### src/rtl/vector_store_sequencer.sv
// Vector store sequencer: serialises a packed multi-lane store word into one
// memory beat per enabled lane, in ascending lane order, with ready back-pressure.
module vector_store_sequencer #(
  parameter int unsigned DATA_WIDTH = 48,
  parameter int unsigned LANE_WIDTH = 8,
  parameter int unsigned LANES      = 6,
  parameter int unsigned ADDR_WIDTH = 32
) (
  input  logic                  clk,
  input  logic                  rst_n,
  input  logic                  start,
  input  logic                  writeScalar,
  input  logic [LANES-1:0]      laneMask,
  input  logic [ADDR_WIDTH-1:0] baseAddr,
  input  logic [DATA_WIDTH-1:0] dataToWrite,
  input  logic                  memReady,
  output logic                  memWe,
  output logic [ADDR_WIDTH-1:0] memAddr,
  output logic [LANE_WIDTH-1:0] memData,
  output logic                  stall,
  output logic                  done
);

  typedef enum logic [1:0] {
    StIdle,
    StWrite,
    StDone
  } stateE;

  stateE                 stateQ, stateD;
  logic [LANES-1:0]      maskQ, maskD;
  logic [ADDR_WIDTH-1:0] baseQ, baseD;
  logic [DATA_WIDTH-1:0] dataQ, dataD;

  logic [LANES-1:0]      effMask;
  logic [LANES-1:0]      laneBit;
  logic [LANES-1:0]      probe;
  logic [ADDR_WIDTH-1:0] laneOffset;
  logic [LANE_WIDTH-1:0] laneData;

  assign effMask = writeScalar ? LANES'(1) : laneMask;

  // Lowest set bit of the remaining mask wins: scan high to low, last hit sticks.
  always_comb begin
    laneBit    = '0;
    probe      = '0;
    laneOffset = '0;
    laneData   = '0;
    for (int i = int'(LANES) - 1; i >= 0; i--) begin
      probe = LANES'(1) << i;
      if ((maskQ & probe) != '0) begin
        laneBit    = probe;
        laneOffset = ADDR_WIDTH'(i);
        laneData   = LANE_WIDTH'(dataQ >> (i * LANE_WIDTH));
      end
    end
  end

  always_comb begin
    stateD = stateQ;
    maskD  = maskQ;
    baseD  = baseQ;
    dataD  = dataQ;
    case (stateQ)
      StIdle: begin
        if (start) begin
          maskD  = effMask;
          baseD  = baseAddr;
          dataD  = dataToWrite;
          stateD = (effMask != '0) ? StWrite : StDone;
        end
      end
      StWrite: begin
        if (memReady) begin
          maskD = maskQ & ~laneBit;
          if ((maskQ & ~laneBit) == '0) begin
            stateD = StDone;
          end
        end
      end
      StDone:  stateD = StIdle;
      default: stateD = StIdle;
    endcase
  end

  always_ff @(posedge clk) begin
    if (!rst_n) begin
      stateQ <= StIdle;
      maskQ  <= '0;
      baseQ  <= '0;
      dataQ  <= '0;
    end else begin
      stateQ <= stateD;
      maskQ  <= maskD;
      baseQ  <= baseD;
      dataQ  <= dataD;
    end
  end

  assign memWe   = (stateQ == StWrite);
  assign memAddr = baseQ + laneOffset;
  assign memData = laneData;
  assign stall   = (stateQ != StIdle);
  assign done    = (stateQ == StDone);

endmodule

### config.mk
export PLATFORM = asap7
export DESIGN_NAME = vector_store_sequencer
export DESIGN_NICKNAME = d
export VERILOG_FILES = /design/src/rtl/vector_store_sequencer.sv
export SDC_FILE = /design/constraint.sdc
export NUM_CORES = 1
export LEC_CHECK = 0
export ABC_CLOCK_PERIOD_IN_PS = 320
export BUFFER_PORTS_ARGS = -buffer_cell BUFx2_ASAP7_75t_R
export CAP_MARGIN = 15
export CORE_MARGIN = 1
export CORE_UTILIZATION = 54
export CORNER = BC
export DETAILED_ROUTE_END_ITERATION = 8
export PLACE_DENSITY = 0.81
export SETUP_SLACK_MARGIN = 15.0
export SLEW_MARGIN = 10
export SYNTH_ARGS = -nofsm -noshare
export SYNTH_HDL_FRONTEND = slang
export SYNTH_SLANG_ARGS = --single-unit
### constraint.sdc
# times in ps, capacitances in fF
create_clock -name clk -period 320 [get_ports clk]
set_input_delay 16 -clock clk [delete_from_list [all_inputs] [get_ports clk]]
set_output_delay 16 -clock clk [all_outputs]
set_load 3 [all_outputs]
==> results.ini, run 1 <==
[worst_setup_path]
arrival_ps = 297
crit_path_max_fanout = 8
cpPeakStageDelay_ps = 50
cp-start-kind = flip-flop
critPathKind = flip-flop to output pin
reg2reg_slack_ps = 46
crit_required_ps = 304
worst_path_max_delay_cell = DFFHQNx1
critical_path.cell_chain = BUFx3 > NAND2x1 > AO21x2 > OA211x2 > AO221x2 > BUFx6f > OR5x1 > XOR2x2 > BUFx6f
critPathLaunch = maskQ[1]
reg2reg_from = stateQ[0]
cp_common_cell = BUFx6f
crit_path_end_kind = output pin

[layout]
post-route-util_pct = 76.3
area.growth.synth_to_final_pct = 38.7
finalInstanceArea_um2 = 93.9
drive_gt1_share_pct = 63.5
final.fill_count = 530
multiInputGateArea_um2 = 38.1
n_antenna_cell = 0
register_area_um2 = 25.8
nets = 885

[clocking]
numCtsBuffers = 9
clock_path_buffers = 2
cts_tree = done
clk_latency_ps = 48
path_clk_slew_ps = 19
root_buffer = BUFx4
htree_levels = 3
cts.sinks = 88

[floorplanning]
dieArea_um2 = 174
ioPinCount = 134
die_y_um = 13.2
rows = 41
coreArea_um2 = 123
die_w_um = 13.2
start_util_pct = 55.0

[power_and_ir_drop]
switching_power_uw = 452
combinationalPowerShare_pct = 38.7
p_sw_share_pct = 32.2
p_per_area_nw_per_um2 = 14900
p_clk_share_pct = 19.4
finalPower_mw = 1.40
power.share.sequential_pct = 41.8
p_int_uw = 950
max-vdd-ir-drop_mv = 7.87
p_leak_nw = 61.1

[logic_synthesis]
synth_fp_nets = 590
syn_inst = 498
synthAdderAreaFrac_pct = 0.495
synth_ff_type = DFFHQNx1
synth_compound_gate_area_share_pct = 26.2
syn_avg_cell_area_um2 = 0.136
seq_area_frac_synth_pct = 37.9
synthXorXnorAreaFrac_pct = 6.87
async_reset_ff_share_pct = 0
synth_area_um2 = 67.7
yosysWarnings = 1
ys_seq_elements = 88
synth_cell_types = 32
synthSimpleGateAreaFrac_pct = 22.5
synth_comb_area_leader = compound AO/OA/AOI/OAI gates

[route]
ant_nets = 0
wl_per_cell_um = 1.98
via_count = 6210
drtPass1Iterations = 4
wirelength_um = 1750
drc = 0
vias_per_cell = 7.06
drtIter0Drc = 203

[status]
status = finished clean

[timing]
finalClockSkew_ps = 2.66
slew_headroom_pct = 37.6
rsz0062_at_grt = yes
setup_viol_count_final = 0
min_period_over_period_pct = 97.7
period_minus_slack_ps = 313
finalMaxSlewViolations = 0
max_freq_mhz = 3200
tightest_slew_ps = 200
hold_violations = 0

[placement]
place_area_um2 = 77.8
dpl.hpwl_um = 1070
place.gp.congestion = 0.536
port_buffers = 133

[job]
maxCapViolCount = 0

[global_route]
grt.total_usage_pct = 11.7
grt_pass1_vias = 5758
grt_first_pass_wirelength_um = 2690
overflow = 0
grt_max_degree = 89

[hold_path]
hp-start = laneMask[2]
min_path_type = input port to flip-flop

-- power groups by stage --
stage	registers, mW	clock network (mW)	logic (mW)
after floorplan	0.591	0	0.370
after global placement	0.603	0	0.453
after detailed placement	0.603	0	0.456
after CTS	0.586	0.273	0.518
after global routing	0.589	0.285	0.563
final	0.586	0.273	0.543
-- cells in the mapped netlist, drive strengths merged (9+ instances only) --
cell type,n,share of area (%)
AND2,10,1.3
AO21,12,1.5
AOI21,10,1.7
BUF,39,4.7
DFFHQN,88,38
INV,19,1.3
NAND2,81,10
NOR2,9,1.2
OA21,13,2.0
OA211,88,15
OAI21,11,1.9
OR2,10,1.3
OR3,25,3.2
OR4,17,2.6
OR5,9,1.5
XOR2,23,5.4
-- cells in the final DEF, fill, tap and decap left out, types with 6 or more instances in the layout --
cell type | Yosys | final
XOR2x2 | 23 | 23
DFFHQNx2 | 0 | 8
BUFx2 | 34 | 284
NAND2x1 | 81 | 80
AO21x1 | 12 | 11
XNOR2x2 | 6 | 6
OR5x1 | 9 | 9
DFFHQNx1 | 88 | 80
BUFx6f | 2 | 13
NOR2x1 | 9 | 9
OA211x2 | 88 | 88
BUFx4 | 0 | 9
OA21x2 | 13 | 13
OR3x1 | 25 | 25
OAI21x1 | 11 | 11
AND2x2 | 10 | 10
OR2x2 | 10 | 10
AOI21x1 | 10 | 10
INVx1 | 17 | 17
OR4x1 | 17 | 17
AO22x1 | 6 | 6
BUFx3 | 2 | 27
-- flip-flops by register name, indices dropped and copies added, names as in the netlist --
register and count:
baseQ 32, maskQ 6, dataQ 48, stateQ 2
-- worst max-delay path: cells and delay by family, from the launching register on --
family	cells	cell delay, ps
AND/OR/NAND/NOR	2	40
AO/OA/AOI/OAI	3	79
XOR/XNOR	1	26
flip-flops	1	50
buffers and inverters	3	49
-- final cells by class --
class,instances,area share (%)
Clock buffer,15,1.88
Clock inverter,1,0.0776
Inverter,19,0.947
Multi-Input combinational cell,352,40.6
Sequential cell,88,27.4
Tap cell,82,2.55
Timing Repair Buffer,323,26.5
-- routing by layer --
layer | global-route usage [%] | vias to the layer above | share of wire [%] | wire length, um
M1 | - | 2392 | - | -
M2 | 25.9 | 3265 | 35 | 607
M3 | 23.7 | 461 | 50 | 865
M4 | 2.98 | 92 | 11 | 186
M5 | 4.71 | 0 | 4.9 | 85
M6 | 0 | 0 | 0 | 0
M7 | 0 | - | 0 | 0
-- final timing paths --
path            endpoint  cells past startpoint
max          memAddr[24]                      9
min             maskQ[2]                      4
max reg2reg    dataQ[31]                      7
min reg2reg     dataQ[6]                      2
-- per-stage QoR --
stage	hold WS [ps]	TNS (ps)	setup slack [ps]	instances
after detailed placement	38.5	0	43.1	685
final	2.28	0	7.22	880
after global placement	38.4	0	47.7	685
after CTS	-12.4	0	9.00	860
after floorplan	27.1	0	65.5	498
after global routing	0.177	-3.07	-1.83	880
-- what timing repair did --
| item | 4_1_cts | 5_1_grt |
|---|---|---|
| cloned | 2 | 0 |
| resized for setup | 27 | 7 |
| endpoints found under the setup margin | 27 | 28 |
| endpoints found under the hold margin | 82 | 10 |
| pin swaps | 9 | 6 |
| setup buffers | 13 | 7 |
| hold buffers | 144 | 13 |
-- cell families (layout without fill, tap and decap cells) --
group,Yosys count,after routing
AO/OA/AOI/OAI,153,153
XOR/XNOR,29,29
adder cells (fa/ha/maj),2,2
buffers and inverters,58,358
flip-flops,88,88
AND/OR/NAND/NOR,168,168
Power figures use the tool's default switching activity.
==> run 2, diff against run 1 <==
- RECOVER_POWER: unset -> 50
==> run 2 against run 1 <==
  * Sequential power is essentially flat
  * Combinational power grew 0.7%
  * Count of clock-buffer cells in the layout unchanged
  * Largest cell class unchanged
==> results.ini, run 2 (same netlist as run 1, synthesis figures left out) <==
[clocking]
path_clk_slew_ps = 19  ; about the same
numCtsBuffers = 9  ; unchanged
htree_levels = 3  ; unchanged
clock_path_buffers = 2  ; unchanged
root_buffer = BUFx4
cts.sinks = 88  ; unchanged
cts_tree = done
clk_latency_ps = 48  ; about the same

[worst_setup_path]
crit_path_end_kind = output pin
cp_common_cell = BUFx6f
crit_required_ps = 304  ; about the same
worst_path_max_delay_cell = DFFHQNx1
arrival_ps = 297  ; about the same
critPathKind = flip-flop to output pin
reg2reg_from = stateQ[0]
reg2reg_slack_ps = 22  ; -25 ps
critical_path.cell_chain = BUFx3 > NAND2x1 > AO21x2 > OA211x2 > AO221x2 > BUFx6f > OR5x1 > XOR2x2 > BUFx6f
crit_path_max_fanout = 8  ; unchanged
cpPeakStageDelay_ps = 50  ; about the same
reg2reg_to = dataQ[31]
reg2regPathDepth = 7  ; unchanged
cp-start-kind = flip-flop

[global_route]
overflow = 0  ; unchanged
grt_first_pass_wirelength_um = 2690  ; unchanged
grt_pass1_vias = 5758  ; unchanged
grt.total_usage_pct = 11.7  ; unchanged
grt_max_degree = 89  ; unchanged

[timing]
setup_viol_count_final = 0  ; unchanged
finalClockSkew_ps = 2.51  ; -0.152 ps
min_period_over_period_pct = 97.9  ; +0.20 points
finalMaxSlewViolations = 0  ; unchanged
rsz0062_at_grt = yes
max_freq_mhz = 3190  ; -0.20%
period_minus_slack_ps = 313  ; +0.624 ps
slew_headroom_pct = 36.8  ; -0.87 points
hold_violations = 0  ; unchanged
tightest_slew_ps = 202  ; +2.78 ps

[layout]
finalInstanceArea_um2 = 93.7  ; -0.20%
final_cell_mix = 285 x BUFx2, 88 x OA211x2, 81 x NAND2x1
nets = 885  ; unchanged
n_antenna_cell = 0  ; unchanged
reg_top3 = dataQ: 48 flops, baseQ: 32 flops, maskQ: 6 flops
largest_reg_flops = 48  ; unchanged
largest-register = dataQ
area.growth.synth_to_final_pct = 38.4
drive_gt1_share_pct = 63.4  ; -0.13 points
layout_commonest_cell = BUFx2

[hold_path]
min_path_type = input port to flip-flop
hold_end = maskQ[2]
hold_depth = 4  ; unchanged
hp-start = laneMask[2]

[job]
maxCapViolCount = 0  ; unchanged

[route]
wirelength_um = 1750  ; about the same
wl_per_cell_um = 1.98  ; about the same
vias_per_cell = 7.03  ; -0.35%
via_count = 6188  ; -0.35%
ant_nets = 0  ; unchanged
drtIter0Drc = 226  ; +11%
drc = 0  ; unchanged
drtPass1Iterations = 4  ; unchanged

[floorplanning]
die_y_um = 13.2  ; unchanged
die_w_um = 13.2  ; unchanged
rows = 41  ; unchanged
start_util_pct = 55.0  ; unchanged
dieArea_um2 = 174  ; unchanged
ioPinCount = 134  ; unchanged
coreArea_um2 = 123  ; unchanged

[power_and_ir_drop]
finalPower_mw = 1.41  ; +0.24%
p_leak_nw = 60.9  ; -0.42%
max-vdd-ir-drop_mv = 7.87  ; about the same
p_per_area_nw_per_um2 = 15000  ; +0.44%

[placement]
port_buffers = 133  ; unchanged
dpl.hpwl_um = 1070  ; unchanged
place_area_um2 = 77.8  ; unchanged
place.gp.congestion = 0.536  ; unchanged

[status]
status = finished clean

-- run 2: cell types whose count changed in the layout (fill, tap and decap cells not counted) --
cell / previous run / this run
BUFx6f: 13 / 11
BUFx2: 284 / 285
BUFx3: 27 / 28
NAND2x1: 80 / 81
NAND2x2: 1 / 0
-- run 2: what timing repair did --
item | 4_1_cts | 5_1_grt
setup buffers | 13 | 7
hold buffers | 144 | 13
pin swaps | 9 | 6
resized for setup | 27 | 7
setup endpoints to repair | 27 | 28
endpoints found under the hold margin | 82 | 10
gates cloned | 2 | 0
-- run 2: report_power, final --
group	switching (mW)	total [mW]	internal [mW]	leakage, nW
Combinational	0.243	0.547	0.303	44.9
Clock	0.139	0.272	0.134	1.45
Sequential	0.0685	0.586	0.518	14.5
-- run 2: area by class of cell --
class	instances	area, um2
clock buffers	15	1.76
clock inverters	1	0.0729
fillers	533	29.4
inverters	19	0.889
multi-input cells	352	38.0
flip-flops and latches	88	25.8
well taps	82	2.39
repair buffers	323	24.8
-- run 2: critical path: cells and delay by family (launching register included) --
| kind | cells | cell delay, ps |
|---|---|---|
| AOI/OAI and AO/OA | 3 | 80 |
| DFF | 1 | 50 |
| buffers and inverters | 3 | 49 |
| and+or+nand+nor | 2 | 40 |
| xor gates and xnor gates | 1 | 26 |
-- run 2: layer usage --
layer	GRT usage (%)	wire length (um)
M4	2.98	187
M6	0	0
M2	25.9	607
M5	4.71	86
M7	0	0
M3	23.7	865
-- run 2: how the worst max path moves through the flow --
stage | start | to | slack, ps | cells after the start
2_1_floorplan | maskQ[0] | memAddr[27] | 65 | 9
3_3_place_gp | maskQ[2] | memAddr[24] | 48 | 8
3_5_place_dp | maskQ[2] | memAddr[14] | 43 | 8
4_1_cts | maskQ[1] | memAddr[30] | 9 | 9
5_1_grt | maskQ[1] | memAddr[24] | -2 | 9
6_report | maskQ[1] | memAddr[24] | 7 | 9
-- run 2: per-stage QoR --
step                      std cells  setup slack (ps)  utilization (%)  TNS, ps  hold WS (ps)
after floorplan                 498              65.5                -        0          27.1
after global routing            880             -1.83             76.1    -3.07         0.177
after CTS                       860              9.00             74.8        0         -12.4
after detailed placement        685              43.1             63.2        0          38.5
after global placement          685              47.7             63.2        0          38.4
final                           880              6.59             76.1        0          2.15
==> run 3, diff against run 2 <==
- SETUP_SLACK_MARGIN: 15.0 -> unset
==> run 3 against run 2 <==
  * Global-route usage is 0.32 points lower
  * Worst setup slack worse by 1.8 ps
  * Die area stayed put
  * Wire length is 1.3% lower
  * First-iteration DRC count is 27% lower
  * Clock skew is 0.10 ps higher
  * Largest power group unchanged
  * Core utilization is 0.26 points lower
  * Power is 0.87% lower
  * Maximum frequency is 0.58% lower
  * Flip-flop and latch count stayed put
  * Combinational power is 3% lower
  * Sequential share of layout area hardly changed
==> results.ini, run 3 (same netlist as run 1, synthesis figures left out) <==
[worst_setup_path]
arrival_ps = 299  ; +2 ps
crit_path_max_fanout = 6  ; -2
crit_required_ps = 304  ; about the same
critPathKind = flip-flop to output pin
cp-start-kind = flip-flop
reg2reg_slack_ps = 21  ; about the same
crit_path_end_kind = output pin

[route]
drtPass1Iterations = 4  ; unchanged
drc = 0  ; unchanged
drtIter0Drc = 166  ; -27%
wl_m2_um = 609  ; +0.33%
wl_m3_um = 848  ; -2.0%
wl_m4_um = 184  ; -1.6%
wirelength_um = 1720  ; -1.3%
wl_per_cell_um = 1.96  ; -1.3%
ant_nets = 0  ; unchanged
vias_per_cell = 7.02  ; -0.16%
top_layer = M5
via_count = 6178  ; -0.16%

[floorplanning]
dieArea_um2 = 174  ; unchanged
die_y_um = 13.2  ; unchanged
ioPinCount = 134  ; unchanged
coreArea_um2 = 123  ; unchanged
rows = 41  ; unchanged
die_w_um = 13.2  ; unchanged
start_util_pct = 55.0  ; unchanged

[layout]
largest_reg_flops = 48  ; unchanged
finalInstanceArea_um2 = 93.4  ; -0.34%
nets = 885  ; unchanged
area.growth.synth_to_final_pct = 37.9
final_cell_mix = 291 x BUFx2, 88 x OA211x2, 83 x DFFHQNx1
largest-register = dataQ
drive_gt1_share_pct = 63.0  ; -0.38 points
register_area_um2 = 25.7  ; -0.17%
n_antenna_cell = 0  ; unchanged
reg_top3 = dataQ: 48 flops, baseQ: 32 flops, maskQ: 6 flops
stdcell_count = 880  ; unchanged
multiInputGateArea_um2 = 38.0  ; unchanged
layout_commonest_cell = BUFx2
final.fill_count = 548  ; +2.8%
post-route-util_pct = 75.9  ; -0.26 points

[placement]
dpl.hpwl_um = 1070  ; unchanged
place.gp.congestion = 0.536  ; unchanged
dp_slack_ps = 43.1  ; unchanged
numPlacedInstances = 685  ; unchanged
place_area_um2 = 77.8  ; unchanged
port_buffers = 133  ; unchanged

[timing]
hold_violations = 0  ; unchanged
finalMaxSlewViolations = 0  ; unchanged
max_freq_mhz = 3170  ; -0.58%
setup_viol_count_final = 0  ; unchanged
tightest_slew_ps = 197  ; -5.78 ps
finalWorstSetupSlack_ps = 4.77  ; -1.83 ps
period_minus_slack_ps = 315  ; +1.83 ps
slew_headroom_pct = 38.6  ; +1.8 points
rsz0062_at_grt = yes
finalClockSkew_ps = 2.61  ; +0.102 ps
min_period_over_period_pct = 98.5  ; +0.57 points

[power_and_ir_drop]
p_leak_nw = 60.6  ; -0.47%
p_per_area_nw_per_um2 = 14900  ; -0.53%
max-vdd-ir-drop_mv = 7.87  ; about the same
finalPower_mw = 1.39  ; -0.87%

[global_route]
grt_first_pass_wirelength_um = 2620  ; -2.5%
grt.total_usage_pct = 11.4  ; -0.32 points
overflow = 0  ; unchanged
grt_pass1_vias = 5679  ; -1.4%
grt_max_degree = 89  ; unchanged

[hold_path]
min_path_type = input port to flip-flop

[clocking]
htree_levels = 3  ; unchanged
clock_path_buffers = 2  ; unchanged
path_clk_slew_ps = 19  ; about the same
clk_latency_ps = 48  ; about the same
cts_tree = done
numCtsBuffers = 9  ; unchanged
cts.sinks = 88  ; unchanged
root_buffer = BUFx4

[job]
maxCapViolCount = 0  ; unchanged

[status]
status = finished clean

## run 3: changes by cell type in the layout (fill, tap and decap cells not counted)
cell,before,now
DFFHQNx2,8,5
BUFx3,28,27
DFFHQNx1,80,83
INVx3,3,2
INVx2,0,1
BUFx12f,0,1
BUFx2,285,291
BUFx6f,11,5
## run 3: power breakdown
part	internal, mW	leakage (nW)	switching [mW]	total (mW)
clock	0.134	1.45	0.138	0.272
sequential	0.517	14.4	0.0718	0.589
combinational	0.296	44.8	0.237	0.533
total	0.947	60.6	0.447	1.39
## run 3: worst paths after layout
check                           depth (start not counted)           start          end
worst min register to register                          2        dataQ[6]     dataQ[6]
worst max register to register                          7       stateQ[0]    dataQ[31]
worst min-delay path                                    3  dataToWrite[3]     dataQ[3]
worst max-delay path                                    7       baseQ[12]  memAddr[31]
## run 3: what timing repair did
| action | in CTS | in global routing |
|---|---|---|
| setup endpoints to repair | 21 | 21 |
| cloned | 0 | 2 |
| setup buffers | 6 | 13 |
| hold buffers | 142 | 16 |
| gates resized for setup | 5 | 16 |
| pin swaps | 0 | 6 |
| endpoints found under the hold margin | 82 | 12 |
## run 3: area by class of cell
type,count,area share [%]
Multi-Input combinational cell,352,40.7
Sequential cell,88,27.5
Timing Repair Buffer,323,26.3
Tap cell,82,2.56
Clock buffer,15,1.89
Inverter,19,0.936
Clock inverter,1,0.0780
## run 3: through the flow
stage / hold WS (ps) / TNS [ps]
floorplan: 27.1 / 0
global placement: 38.4 / 0
detailed placement: 38.5 / 0
CTS: -13.0 / 0
global route: 0.177 / -11.6
finish: 3.50 / 0
## run 3: worst max-delay path, cell delays in order, from the launching register on
cell      delay, ps
DFFHQNx2         54
OR4x1            29
OR3x1            28
OR3x1            25
OR5x1            39
OR4x1            30
XOR2x2           26
BUFx2            17
## run 3: layer usage
metal | up-vias | track usage [%]
M1 | 2392 | -
M4 | 92 | 3.19
M6 | 0 | 0
M7 | - | 0
M3 | 449 | 22.7
M5 | 0 | 4.62
M2 | 3245 | 25.4
